## src/rtl/fractal_sync_pkg.sv

```systemverilog
// Shared types and helpers for the fractal synchronization tree.
package fractal_sync_pkg;

    localparam int unsigned MAX_LVL_WIDTH = 32;

    typedef enum logic [2:0] {
        ST_IDLE      = 3'd0,
        ST_SYNC      = 3'd1,
        ST_WAIT_WAKE = 3'd2,
        ST_ACK       = 3'd3,
        ST_WAIT_REL  = 3'd4,
        ST_RESP      = 3'd5
    } init_state_e;

    // One-hot level code for a tree level index; all-zero when out of range.
    function automatic logic [MAX_LVL_WIDTH-1:0] lvl_onehot(input int unsigned idx,
                                                            input int unsigned width);
        logic [MAX_LVL_WIDTH-1:0] oh;
        oh = '0;
        if (idx < width) begin
            oh = MAX_LVL_WIDTH'(1) << idx;
        end
        return oh;
    endfunction

    // True when the level index addresses an existing tree level.
    function automatic logic lvl_in_range(input int unsigned idx, input int unsigned width);
        return idx < width;
    endfunction

endpackage

```

## src/rtl/fractal_if.sv

```systemverilog
// Point-to-point link between an initiator (master) and a tree node slave port.
interface fractal_if #(
    parameter int unsigned LVL_WIDTH = 1
);
    logic [LVL_WIDTH-1:0] level;
    logic                 sync;
    logic                 ack;
    logic                 wake;
    logic                 error;

    modport mst_port (output level, sync, ack, input wake, error);
    modport slv_port (input level, sync, ack, output wake, error);
endinterface

```

## src/rtl/fractal_sat_counter.sv

```systemverilog
// Saturating up-counter with synchronous clear; clear wins over enable.
module fractal_sat_counter #(
    parameter int unsigned CNT_WIDTH = 16
) (
    input  logic                 clk_i,
    input  logic                 rstn_i,
    input  logic                 clr_i,
    input  logic                 en_i,
    output logic [CNT_WIDTH-1:0] cnt_o
);
    localparam logic [CNT_WIDTH-1:0] CNT_MAX = '1;

    // Count up while enabled, stick at the all-ones value.
    always_ff @(posedge clk_i or negedge rstn_i) begin
        if (!rstn_i) begin
            cnt_o <= '0;
        end else if (clr_i) begin
            cnt_o <= '0;
        end else if (en_i && (cnt_o != CNT_MAX)) begin
            cnt_o <= cnt_o + CNT_WIDTH'(1);
        end
    end
endmodule

```

## src/rtl/fractal_sync_initiator.sv

```systemverilog
// Leaf-side barrier initiator: drives one slave port of a fractal sync node.
module fractal_sync_initiator
    import fractal_sync_pkg::*;
#(
    parameter int unsigned LVL_WIDTH = 1,
    parameter int unsigned IDX_WIDTH = $clog2(LVL_WIDTH) + 1,
    parameter int unsigned CNT_WIDTH = 16
) (
    input  logic                 clk_i,
    input  logic                 rstn_i,
    input  logic                 req_valid_i,
    output logic                 req_ready_o,
    input  logic [IDX_WIDTH-1:0] req_level_i,
    output logic                 rsp_valid_o,
    input  logic                 rsp_ready_i,
    output logic                 rsp_error_o,
    output logic [CNT_WIDTH-1:0] rsp_cycles_o,
    fractal_if.mst_port          master
);
    if (LVL_WIDTH == 0 || LVL_WIDTH > MAX_LVL_WIDTH) begin : g_bad_lvl_width
        $fatal(1, "fractal_sync_initiator: LVL_WIDTH must be in 1..%0d", MAX_LVL_WIDTH);
    end

    init_state_e          state_q;
    logic [LVL_WIDTH-1:0] level_q;
    logic                 sync_q;
    logic                 ack_q;
    logic                 ready_q;
    logic                 rsp_valid_q;
    logic                 err_q;
    logic                 cnt_clr;
    logic                 cnt_en;
    logic [CNT_WIDTH-1:0] cnt;
    int unsigned          req_idx;

    assign req_idx      = 32'(req_level_i);
    assign req_ready_o  = ready_q;
    assign rsp_valid_o  = rsp_valid_q;
    assign rsp_error_o  = err_q;
    assign rsp_cycles_o = cnt;
    assign master.level = level_q;
    assign master.sync  = sync_q;
    assign master.ack   = ack_q;

    // Latency counter: held at zero while idle, runs from the sync cycle until wake.
    always_comb begin
        cnt_clr = (state_q == ST_IDLE);
        cnt_en  = 1'b0;
        if (state_q == ST_SYNC) begin
            cnt_en = 1'b1;
        end else if ((state_q == ST_WAIT_WAKE) && !master.wake) begin
            cnt_en = 1'b1;
        end
    end

    fractal_sat_counter #(
        .CNT_WIDTH (CNT_WIDTH)
    ) u_lat_cnt (
        .clk_i  (clk_i),
        .rstn_i (rstn_i),
        .clr_i  (cnt_clr),
        .en_i   (cnt_en),
        .cnt_o  (cnt)
    );

    // Barrier sequencer with registered link and response outputs.
    always_ff @(posedge clk_i or negedge rstn_i) begin
        if (!rstn_i) begin
            state_q     <= ST_IDLE;
            level_q     <= '0;
            sync_q      <= 1'b0;
            ack_q       <= 1'b0;
            ready_q     <= 1'b1;
            rsp_valid_q <= 1'b0;
            err_q       <= 1'b0;
        end else begin
            sync_q <= 1'b0;
            ack_q  <= 1'b0;
            case (state_q)
                ST_IDLE: begin
                    if (req_valid_i) begin
                        ready_q <= 1'b0;
                        if (lvl_in_range(req_idx, LVL_WIDTH)) begin
                            level_q <= LVL_WIDTH'(lvl_onehot(req_idx, LVL_WIDTH));
                            sync_q  <= 1'b1;
                            err_q   <= 1'b0;
                            state_q <= ST_SYNC;
                        end else begin
                            err_q       <= 1'b1;
                            rsp_valid_q <= 1'b1;
                            state_q     <= ST_RESP;
                        end
                    end
                end
                ST_SYNC: begin
                    state_q <= ST_WAIT_WAKE;
                end
                ST_WAIT_WAKE: begin
                    if (master.wake) begin
                        ack_q   <= 1'b1;
                        state_q <= ST_ACK;
                    end
                end
                ST_ACK: begin
                    err_q   <= master.error;
                    state_q <= ST_WAIT_REL;
                end
                ST_WAIT_REL: begin
                    if (!master.wake) begin
                        level_q     <= '0;
                        rsp_valid_q <= 1'b1;
                        state_q     <= ST_RESP;
                    end
                end
                ST_RESP: begin
                    if (rsp_ready_i) begin
                        rsp_valid_q <= 1'b0;
                        ready_q     <= 1'b1;
                        state_q     <= ST_IDLE;
                    end
                end
                default: begin
                    level_q     <= '0;
                    rsp_valid_q <= 1'b0;
                    ready_q     <= 1'b1;
                    state_q     <= ST_IDLE;
                end
            endcase
        end
    end
endmodule

```

## src/flat_wrapper.sv

```systemverilog
// flat-port wrapper written by rule: the top's interface ports become plain ports
module fractal_sync_initiator_flat import fractal_sync_pkg::*;
#(
    parameter int unsigned LVL_WIDTH = 1,
    parameter int unsigned IDX_WIDTH = $clog2(LVL_WIDTH) + 1,
    parameter int unsigned CNT_WIDTH = 16
)
  (clk_i, rstn_i, req_valid_i, req_ready_o, req_level_i, rsp_valid_o, rsp_ready_i, rsp_error_o, rsp_cycles_o, master_level, master_sync, master_ack, master_wake, master_error);
  fractal_if #(.LVL_WIDTH(LVL_WIDTH)) master_i ();
  input  logic clk_i;
  input  logic rstn_i;
  input  logic req_valid_i;
  output logic req_ready_o;
  input  logic [IDX_WIDTH-1:0] req_level_i;
  output logic rsp_valid_o;
  input  logic rsp_ready_i;
  output logic rsp_error_o;
  output logic [CNT_WIDTH-1:0] rsp_cycles_o;
  output wire logic [$bits(master_i.level)-1:0] master_level;
  output wire logic [$bits(master_i.sync)-1:0] master_sync;
  output wire logic [$bits(master_i.ack)-1:0] master_ack;
  input wire logic [$bits(master_i.wake)-1:0] master_wake;
  input wire logic [$bits(master_i.error)-1:0] master_error;
  assign master_level = master_i.level;
  assign master_sync = master_i.sync;
  assign master_ack = master_i.ack;
  assign master_i.wake = master_wake;
  assign master_i.error = master_error;
  fractal_sync_initiator #(.LVL_WIDTH(LVL_WIDTH), .IDX_WIDTH(IDX_WIDTH), .CNT_WIDTH(CNT_WIDTH)) u_core (.clk_i(clk_i), .rstn_i(rstn_i), .req_valid_i(req_valid_i), .req_ready_o(req_ready_o), .req_level_i(req_level_i), .rsp_valid_o(rsp_valid_o), .rsp_ready_i(rsp_ready_i), .rsp_error_o(rsp_error_o), .rsp_cycles_o(rsp_cycles_o), .master(master_i));
endmodule
```

## config.mk

```make
export PLATFORM = ihp-sg13g2
export DESIGN_NAME = fractal_sync_initiator_flat
export DESIGN_NICKNAME = d
export VERILOG_FILES = /design/src/rtl/fractal_sync_pkg.sv /design/src/rtl/fractal_if.sv /design/src/rtl/fractal_sat_counter.sv /design/src/rtl/fractal_sync_initiator.sv /design/src/flat_wrapper.sv
export SDC_FILE = /design/constraint.sdc
export NUM_CORES = 1
export LEC_CHECK = 0
export BUFFER_PORTS_ARGS = -buffer_cell sg13g2_buf_2
export CORE_UTILIZATION = 49
export DETAILED_ROUTE_END_ITERATION = 7
export HOLD_SLACK_MARGIN = 0.05
export PLACE_DENSITY = 0.74
export REMOVE_ABC_BUFFERS = 1
export SYNTH_ARGS = -nofsm -noshare
export SYNTH_HDL_FRONTEND = slang
export SYNTH_SLANG_ARGS = --single-unit
```

## constraint.sdc

```tcl
create_clock -name clk_i -period 1.2 [get_ports clk_i]
set_clock_uncertainty 0.1 [all_clocks]
set_input_delay 0.3 -clock clk_i [delete_from_list [all_inputs] [get_ports clk_i]]
set_output_delay 0.3 -clock clk_i [all_outputs]
set_load 0.01 [all_outputs]
```

==> results.md, run 1 <==
* Worst-Margin Slew at 210 ps
* Post-synth cell types at 28
* YS warnings at 1
* Die W at 106 µm
* Mapped Cells at 150
* Pin count of the biggest net entering global routing at 9
* Setup WS post-layout at -27.2 ps
* HP Class: flip-flop to flip-flop
* Clock Latency Late Sink at 190 ps
* Layout area overhead at 28.4%
* Row count at 18
* Initial antenna violation count at 0
* Crit path largest cell delay at 200 ps
* CTS hold repair buffers at 0
* Busiest grt layer: Metal2
* Max-fanout violation count at 0
* Clock share of power at 0.132
* CP Class: flip-flop to flip-flop
* Metal3 Use GR at 0.0901
* RD Place Congestion at 0.478
* CORE AREA at 4770 µm²
* Max H-tree Level at 2
* Cells along the critical path: nand3_1 -> nor4_2 -> nand3_1 -> and2_2 -> o21ai_1
* FILL cells at 245
* Tmin final at 1230 ps
* Sequential share of the synthesized area at 0.501
* P_leak at 117 nW
* Reg2reg path depth at 5
* Failing checks: setup timing
* Status: finished, violations left
* CTS tree: built
* Gr usage total at 0.0610
* Antenna diode count at 0
* Critical path depth in cells at 5
* Psw at 0.705 mW
* Final setup fails at 3
* DR WL/cell at 22.0 µm
* Max Slew Vio Count at 0
* Reg power frac at 0.555
* Syn avg cell area at 16.3 µm²
* Initial cell density of the core at 0.513
* Relative slew slack at 0.916
* Metal2 Track Usage GR at 0.163
* Sink Count at 25
* Metal4 Usage GRT at 0
* First-pass GRT wire length at 7.56 mm
* # port buffers at 28
* Vias at 1312
* Antenna Nets Post-Route at 0
* Clock Tree Buf Depth at 2
* DIE AREA at 11200 µm²
* Sw Share at 0.276
* Root Buffer: buf_4
* Critical path's slowest cell: nor4_2
* P_int at 1.85 mW
* CP max FO at 4
* DRT iter0 DRCs at 113
* WP buf/inv at 0
* Number of global-route vias before repair at 1259
* Die Y at 106 µm
* I/O pin total at 29
* Critical path capture point type: flip-flop
* Nets at 231
* CTS Buf Count at 5
* Final HPWL DP at 3.69 mm
* Routed WL at 4.95 mm
* Netlist Area Pre-Place at 2440 µm²
* Delay-heaviest family, CP: simple AND/OR/NAND/NOR gates
* DRC at 0
* CP required at 1170 ps
* RSZ-0062 raised after global routing: true
* Setup crit start kind: flip-flop
* Pwr per Cell Area at 815 nW/µm²
* Yosys reg bits at 25
* Proportion of layout cells with a drive suffix above 1 at 0.262
* Pre-antenna DRT Iters at 4
* Maximum clock frequency at 815 MHz
* Tapcells at 0
* Hold Path Stages at 2
* Total power at 2.56 mW
* Grt ovf at 0
* Final period util at 1.02
* Critical path arrival at 1190 ps
* VDD IR-drop max at 7060 µV
* Reg clk slew, reported paths at 50 ps
* Final Hold Fails at 0
* Vias per cell at 5.83
* Max_cap viols at 0
* Crit path top cell by count: nand3_1
* Final core occ at 0.658
* Logic pwr share at 0.312
Yosys cell counts:
library cell   n  share of area
o21ai_1       17          0.063
nor2b_1        6          0.022
nand4_1        1         0.0045
and3_1         2          0.010
buf_1          1         0.0030
or2_1          2         0.0074
buf_4          2          0.012
a21o_1         4          0.021
a22oi_1        2         0.0089
nor2b_2        1         0.0052
nor4_1         5          0.022
and2_1         5          0.019
nand2_2        1         0.0045
buf_8          1         0.0097
a21oi_1        9          0.033
nand3_1        7          0.026
nor4_2         2          0.018
xnor2_1        7          0.042
or3_1          1         0.0052
nor2_1        15          0.045
buf_2          2         0.0074
dfrbpq_1      25           0.50
and4_1         1         0.0059
inv_1         10          0.022
nor3_1         6          0.022
nand2_1        9          0.027
nand2b_1       3          0.011
mux2_1         3          0.022
stage by stage:
step	area, µm²	instances	setup slack, ps	setup TNS (ps)	hold WS, ps
finish	3140	225	-27.2	-44.0	205
global route	3140	225	-82.0	-484	195
CTS	3010	219	12.7	0	205
detailed placement	2910	211	-168	-1260	192
global placement	2910	211	-106	-801	192
floorplan	2370	144	-143	-617	173
cell type report:
class / instances / area, µm² / share of cell area
sequential: 25 / 1230 / 0.392
multi-input combinational: 109 / 1160 / 0.371
timing repair buffer: 73 / 601 / 0.191
clock buffer: 5 / 72.6 / 0.0231
inverter: 10 / 54.4 / 0.0173
clock inverter: 3 / 16.3 / 0.00520
tightest hold or removal path, stage by stage, from the launching register on:
cell	delay [ps]
dfrbpq_1	200
nand2_1	40
o21ai_1	40
state kept, by name, summed over array words and instances (netlist names):
| signal | cells |
|---|---|
| u_core.state_q | 3 |
| u_core.req_ready_o | 1 |
| u_core.u_lat_cnt.cnt_o | 16 |
| u_core.rsp_valid_o | 1 |
| u_core.master.sync | 1 |
| u_core.master.ack | 1 |
| u_core.master.level | 1 |
| u_core.rsp_error_o | 1 |
worst paths after layout:
kind | end | startpoint | slack [ps]
setup / recovery | u_core.u_lat_cnt.cnt_o[1] | u_core.u_lat_cnt.cnt_o[8] | -30
min in group asynchronous | u_core.u_lat_cnt.cnt_o[9] | rstn_i | 250
setup reg to reg | u_core.u_lat_cnt.cnt_o[1] | u_core.u_lat_cnt.cnt_o[8] | -30
max in group asynchronous | u_core.u_lat_cnt.cnt_o[2] | rstn_i | 480
hold reg to reg | u_core.req_ready_o | u_core.req_ready_o | 200
hold / removal | u_core.req_ready_o | u_core.req_ready_o | 200
per-layer routing:
metal | share of wire | vias to the layer above | routed length [µm]
Metal1 | - | 680 | -
Metal2 | 0.58 | 607 | 2880
Metal3 | 0.40 | 23 | 2000
Metal4 | 0.013 | 2 | 65
Metal5 | 0.00020 | - | 1
logic make-up (layout without fill, tap and decap cells):
| logic type | Yosys count | count (layout) | share of synthesized area |
|---|---|---|---|
| and+or+nand+nor | 67 | 67 | 0.255 |
| xor gates and xnor gates | 7 | 7 | 0.0416 |
| AOI/OAI and AO/OA | 32 | 32 | 0.126 |
| buffers and inverters | 16 | 91 | 0.0542 |
| muxes | 3 | 3 | 0.0223 |
| DFF | 25 | 25 | 0.501 |
cells in the final DEF, fill, tap and decap left out, types with 2 or more instances in the layout:
cell type  synthesis  final
o21ai_1           17     17
nor3_1             6      3
a21oi_1            9      8
inv_1             10     13
nand3_1            7      7
buf_2              2     35
buf_1              1     37
nor2_1            15     14
dfrbpq_2           0      4
buf_4              2      6
nor4_2             2      6
nand2_1            9      9
a22oi_1            2      2
dfrbpq_1          25     21
and2_1             5      4
nand2b_1           3      3
xnor2_1            7      7
a21o_1             4      4
nor2b_1            6      6
nor3_2             0      3
and3_1             2      2
or2_1              2      2
mux2_1             3      3
repair_timing:
item	in CTS	in global routing
setup endpoints to repair	2	16
gates resized for setup	1	16
pin swaps	0	14
setup buffers	0	6
power groups by stage:
stage	Clock, mW	Combinational (mW)	Sequential [mW]
2_1_floorplan	0	0.386	1.48
3_3_place_gp	0	0.718	1.42
3_5_place_dp	0	0.744	1.43
4_1_cts	0.348	0.752	1.41
5_1_grt	0.376	0.893	1.43
6_report	0.338	0.799	1.42
No activity file was read; power rests on OpenSTA's default activity.
==> inputs of run 2 (changes only) <==
--- a/config.mk
+++ b/config.mk
@@ -6,6 +6,7 @@
 export NUM_CORES = 1
 export LEC_CHECK = 0
 export BUFFER_PORTS_ARGS = -buffer_cell sg13g2_buf_2
+export CORE_ASPECT_RATIO = 1.2
 export CORE_UTILIZATION = 49
 export DETAILED_ROUTE_END_ITERATION = 7
 export HOLD_SLACK_MARGIN = 0.05
==> run 2 against run 1 <==
Against the previous run: the run now ends clean; critical path depth is 1 higher; setup slack improved by 50 ps; critical path type unchanged; register-to-register slack better by 50 ps; via count grew 0.23%; sequential cell count is the same.
==> results.md, run 2 (same netlist as run 1, synthesis figures left out) <==
* Clock Tree Buf Depth at 2
* Row count at 20
* # port buffers at 28
* Relative slew slack at 0.900
* CTS hold repair buffers at 0
* Critical path's slowest cell: dfrbpq_2
* Die Y at 112 µm
* Busiest grt layer: Metal2
* Antenna diode count at 0
* Total power at 2.57 mW
* I/O pin total at 29
* Die W at 99.5 µm
* HP Class: primary input to flip-flop
* Clock Latency Late Sink at 190 ps
* Critical path capture point type: flip-flop
* Max reg flops at 16
* Worst-Margin Slew at 252 ps
* Most common cell after layout, fill and taps aside: buf_2
* Routed length on Metal4 at 288 µm
* RD Place Congestion at 0.482
* Max H-tree Level at 2
* RSZ-0062 raised after global routing: true
* Reg clk slew, reported paths at 50 ps
* Max-fanout violation count at 0
* CP required at 1180 ps
* Max Slew Vio Count at 0
* Max_cap viols at 0
* Setup crit start kind: flip-flop
* Antenna Nets Post-Route at 0
* DR WL/cell at 22.7 µm
* Metal3 Use GR at 0.0902
* Tapcells at 0
* Top reg by flops: u_core.u_lat_cnt.cnt_o
* WP buf/inv at 1
* Vias at 1315
* CORE AREA at 4830 µm²
* Reg2reg path depth at 6
* Tmin final at 1180 ps
* VDD IR-drop max at 6200 µV
* Fin Hold WS at 204 ps
* Maximum clock frequency at 849 MHz
* Pre-antenna DRT Iters at 4
* Pin count of the biggest net entering global routing at 9
* Critical path arrival at 1160 ps
* CTS tree: built
* Routed WL at 5.07 mm
* Proportion of layout cells with a drive suffix above 1 at 0.265
* Gr usage total at 0.0667
* Number of global-route vias before repair at 1323
* CP Class: flip-flop to flip-flop
* Delay-heaviest family, CP: simple AND/OR/NAND/NOR gates
* Metal2 Track Usage GR at 0.186
* DRT iter0 DRCs at 78
* P_leak at 120 nW
* Initial antenna violation count at 0
* CTS Buf Count at 5
* Layout area overhead at 27.7%
* Sink Count at 25
* Metal2 WL at 2.87 mm
* Grt ovf at 0
* Metal4 Usage GRT at 0.00175
* Cells along the critical path: nor2b_2 -> a22oi_1 -> buf_2 -> nor4_2 -> xnor2_1 -> nor2_1
* DRC at 0
* Pre-CTS setup slack at -162 ps
* Status: completed
* Commonest non-fill, non-tap cells in the layout: buf_2 (35), buf_1 (34), dfrbpq_1 (20), o21ai_1 (17), nor2_1 (15)
* Final HPWL DP at 3.86 mm
* CP max FO at 4
* WL Metal3 at 1.92 mm
* First-pass GRT wire length at 8.16 mm
* Hold Path Stages at 2
* Initial cell density of the core at 0.506
* Final Hold Fails at 0
* Setup TNS Final at 0 ps
* Pwr per Cell Area at 824 nW/µm²
* Top flop regs: u_core.u_lat_cnt.cnt_o (16), u_core.state_q (3)
* Vias per cell at 5.90
* Final setup fails at 0
* Crit path largest cell delay at 200 ps
* Nets at 229
* Critical path depth in cells at 6
* Root Buffer: buf_4
* Final period util at 0.981
* Final core occ at 0.647
* Setup WS post-layout at 22.7 ps
* DIE AREA at 11200 µm²
==> run 2: final cells by class <==
type | instances | area (µm²)
clock buffers | 5 | 72.6
clock inverters | 3 | 16.3
fillers | 261 | 1710
inverters | 10 | 56.2
multi-input cells | 109 | 1150
flip-flops and latches | 25 | 1230
repair buffers | 71 | 593
==> run 2: routing by layer <==
metal,up-vias,share of wire
Metal3,53,0.38
Metal1,680,-
Metal4,0,0.057
Metal5,-,0
Metal2,582,0.57
==> run 2: timing repair <==
action | 4_1_cts | 5_1_grt
pin swaps | 3 | 10
setup buffers | 2 | 6
resized for setup | 5 | 12
cloned | 0 | 0
endpoints found under the setup margin | 7 | 15
==> run 2: final timing paths <==
| kind | slack (ps) | startpoint | to |
|---|---|---|---|
| min in group asynchronous | 240 | rstn_i | u_core.req_ready_o |
| worst min register to register | 210 | u_core.u_lat_cnt.cnt_o[4] | u_core.u_lat_cnt.cnt_o[4] |
| worst max-delay path | 20 | u_core.state_q[1] | u_core.u_lat_cnt.cnt_o[7] |
| worst min-delay path | 200 | master_error | u_core.rsp_error_o |
| max in group asynchronous | 460 | rstn_i | u_core.u_lat_cnt.cnt_o[8] |
| worst max register to register | 20 | u_core.state_q[1] | u_core.u_lat_cnt.cnt_o[7] |
==> run 2: report_power, final <==
| part | switching (mW) | internal (mW) | total [mW] |
|---|---|---|---|
| Clock | 0.180 | 0.162 | 0.342 |
| Combinational | 0.465 | 0.336 | 0.801 |
| Sequential | 0.0771 | 1.35 | 1.43 |
==> run 2: metrics by stage <==
step / std cells / area, µm²
finish: 223 / 3120
global route: 223 / 3120
CTS: 217 / 3030
detailed placement: 207 / 2880
global placement: 207 / 2880
floorplan: 144 / 2370
==> inputs of run 3 (changes only) <==
--- a/config.mk
+++ b/config.mk
@@ -5,13 +5,14 @@
 export SDC_FILE = /design/constraint.sdc
 export NUM_CORES = 1
 export LEC_CHECK = 0
-export BUFFER_PORTS_ARGS = -buffer_cell sg13g2_buf_2
-export CORE_ASPECT_RATIO = 1.2
-export CORE_UTILIZATION = 49
+export CORE_UTILIZATION = 55
 export DETAILED_ROUTE_END_ITERATION = 7
+export DONT_BUFFER_PORTS = 1
 export HOLD_SLACK_MARGIN = 0.05
 export PLACE_DENSITY = 0.74
 export REMOVE_ABC_BUFFERS = 1
+export SETUP_SLACK_MARGIN = 0.4
 export SYNTH_ARGS = -nofsm -noshare
 export SYNTH_HDL_FRONTEND = slang
+export SYNTH_HIERARCHICAL = 1
 export SYNTH_SLANG_ARGS = --single-unit
==> run 3 against run 2 <==
Against the previous run: clock power down 20%; setup slack got worse by 220 ps; synthesized cell count down 2.0%; worst hold slack lost 120 ps; maximum frequency down 16%; core utilization grew 16 points; the run now ends with setup timing unresolved; highest routed layer unchanged.
==> results.md, run 3 <==
* Status: finished, violations left
* Failing checks: setup timing
* Initial cell density of the core at 0.571
* Clock share of power at 0.095
* Top cells by area, synth: dfrbpq_1 (51%), a21oi_1 (8.3%), nor3_1 (4.9%), o21ai_1 (3.8%), nor2b_1 (3.4%)
* Grt ovf at 0
* CTS tree: built
* Commonest non-fill, non-tap cells in the layout: dfrbpq_2 (23), buf_8 (22), buf_1 (22), buf_2 (21), a21oi_1 (14)
* Sw Share at 0.288
* Nets at 218
* Sequential share of the synthesized area at 0.508
* Most common cell after layout, fill and taps aside: dfrbpq_2
* Placed Cells at 181
* Final core occ at 0.809
* DR WL/cell at 28.4 µm
* Psw at 0.824 mW
* Proportion of layout cells with a drive suffix above 1 at 0.448
* RD Place Congestion at 0.486
* Pre-antenna DRT Iters at 4
* P_int at 2.04 mW
* Fin area at 3420 µm²
* Number of global-route vias before repair at 1238
* Antenna Nets Post-Route at 0
* Root Buffer: buf_2
* Fin Hold WS at 84.6 ps
* Clock Tree Buf Depth at 2
* Logic pwr share at 0.389
* DRT iter0 DRCs at 148
* Commonest cells post-synth: dfrbpq_1 (25), a21oi_1 (22), nor3_1 (13)
* Vias per cell at 6.81
* Fin cells at 212
* Setup crit start kind: flip-flop
* DRC at 0
* Clock Latency Late Sink at 210 ps
* Yosys reg bits at 25
* CP Class: flip-flop to flip-flop
* # port buffers at 0
* Routed WL at 6.01 mm
* Max Slew Vio Count at 0
* Post-synth cell types at 27
* Antenna diode count at 0
* WP buf/inv at 1
* Ys flop type: dfrbpq_1
* Sink Count at 25
* Critical path arrival at 1390 ps
* Top reg by flops: u_core/u_lat_cnt/cnt_o
* Delay-heaviest family, CP: simple AND/OR/NAND/NOR gates
* Final Hold Fails at 0
* Worst-Margin Slew at 235 ps
* Max_cap viols at 0
* HP Class: primary input to asynchronous set/reset pin
* DIE AREA at 10200 µm²
* Crit path largest cell delay at 220 ps
* Critical path's slowest cell: dfrbpq_2
* Most frequent cell after synthesis: dfrbpq_1
* Initial antenna violation count at 0
* Top flop regs: u_core/u_lat_cnt/cnt_o (16), u_core/state_q (3)
* Pre-CTS setup slack at -295 ps
* Netlist Area Pre-Place at 2410 µm²
* Tmin final at 1400 ps
* Tapcells at 0
* First-pass GRT wire length at 7.84 mm
* Mapped Cells at 147
* Reg2reg path depth at 7
* Pwr per Cell Area at 837 nW/µm²
* Gr usage total at 0.0683
* Setup WS post-layout at -202 ps
* FILL cells at 143
* Vias at 1443
* Reg power frac at 0.516
* Max-fanout violation count at 0
* Pin count of the biggest net entering global routing at 26
* Total power at 2.86 mW
* Die W at 101 µm
* Reg clk slew, reported paths at 80 ps
* R2r endpoint: u_core/u_lat_cnt/cnt_o[13]
* R2r setup slk at -200 ps
* CORE AREA at 4230 µm²
* Layout area overhead at 41.8%
* Max H-tree Level at 2
* Max reg flops at 16
* RSZ-0062 raised after global routing: true
* CP max FO at 3
* Critical path capture point type: flip-flop
* Final HPWL DP at 3.39 mm
* CTS Buf Count at 5
* Die Y at 101 µm
* I/O pin total at 29
* Relative slew slack at 0.906
* Area leader, netlist: dfrbpq_1
* P_leak at 86.4 nW
* Final period util at 1.17
* YS warnings at 5
* Cells along the critical path: nand2b_1 -> a21oi_2 -> nand3_1 -> nor4_2 -> buf_1 -> and3_1 -> mux2_1
* Syn avg cell area at 16.4 µm²
* Synth top area share at 0.508
* VDD IR-drop max at 8290 µV
* Final setup fails at 17
* Maximum clock frequency at 713 MHz
* Placement Cell Area at 2630 µm²
* Worst R2R Start: u_core/state_q[1]
* CP required at 1190 ps
* Setup TNS Final at -1980 ps
* Row count at 17
## run 3: cell count changes in the layout (fill, tap and decap cells not counted), sizes merged, moves of 4 or more
cell / change
nor2: -4
a21oi: +13
o21ai: -7
nor3: +8
xnor2: -7
buf: -11
nor4: -6
## run 3: cells by family after synthesis
logic type | share of synthesized area
and+or+nand+nor | 0.279
AOI/OAI and AO/OA | 0.132
DFF | 0.508
buffers and inverters | 0.0512
muxes | 0.0301
## run 3: what timing repair did
item	CTS	global route
hold endpoints to repair	1	0
setup buffers	13	9
endpoints found under the setup margin	47	47
resized for setup	76	37
hold buffers	1	0
pin swaps	21	18
## run 3: worst max-delay path by stage
stage                       from                         end  slack [ps]  cells past startpoint
5_1_grt        u_core/state_q[1]  u_core/u_lat_cnt/cnt_o[14]        -240                      7
3_5_place_dp         master_wake  u_core/u_lat_cnt/cnt_o[14]        -300                      8
3_3_place_gp         master_wake  u_core/u_lat_cnt/cnt_o[14]        -240                      8
2_1_floorplan        master_wake  u_core/u_lat_cnt/cnt_o[13]        -390                      7
4_1_cts        u_core/state_q[1]  u_core/u_lat_cnt/cnt_o[13]         -60                      7
6_report       u_core/state_q[1]  u_core/u_lat_cnt/cnt_o[13]        -200                      7
## run 3: final cells by class
class	count	area, µm²	share of cell area
Clock inverter	3	16.3	0.00477
Clock buffer	5	45.4	0.0133
Multi-Input combinational cell	108	1180	0.346
Sequential cell	25	1270	0.370
Inverter	10	68.9	0.0202
Timing Repair Buffer	61	840	0.246
## run 3: routing by layer
layer   routed length [µm]  global-route usage
Metal3                2150              0.0895
Metal2                3250               0.187
Metal5                   0                   0
Metal4                 620              0.0123
## run 3: power by group through the flow
| stage | logic (mW) | registers (mW) | clock network, mW |
|---|---|---|---|
| 2_1_floorplan | 0.367 | 1.51 | 0 |
| 3_3_place_gp | 0.626 | 1.44 | 0 |
| 3_5_place_dp | 0.643 | 1.45 | 0 |
| 4_1_cts | 0.895 | 1.46 | 0.268 |
| 5_1_grt | 1.18 | 1.49 | 0.301 |
| 6_report | 1.11 | 1.48 | 0.273 |
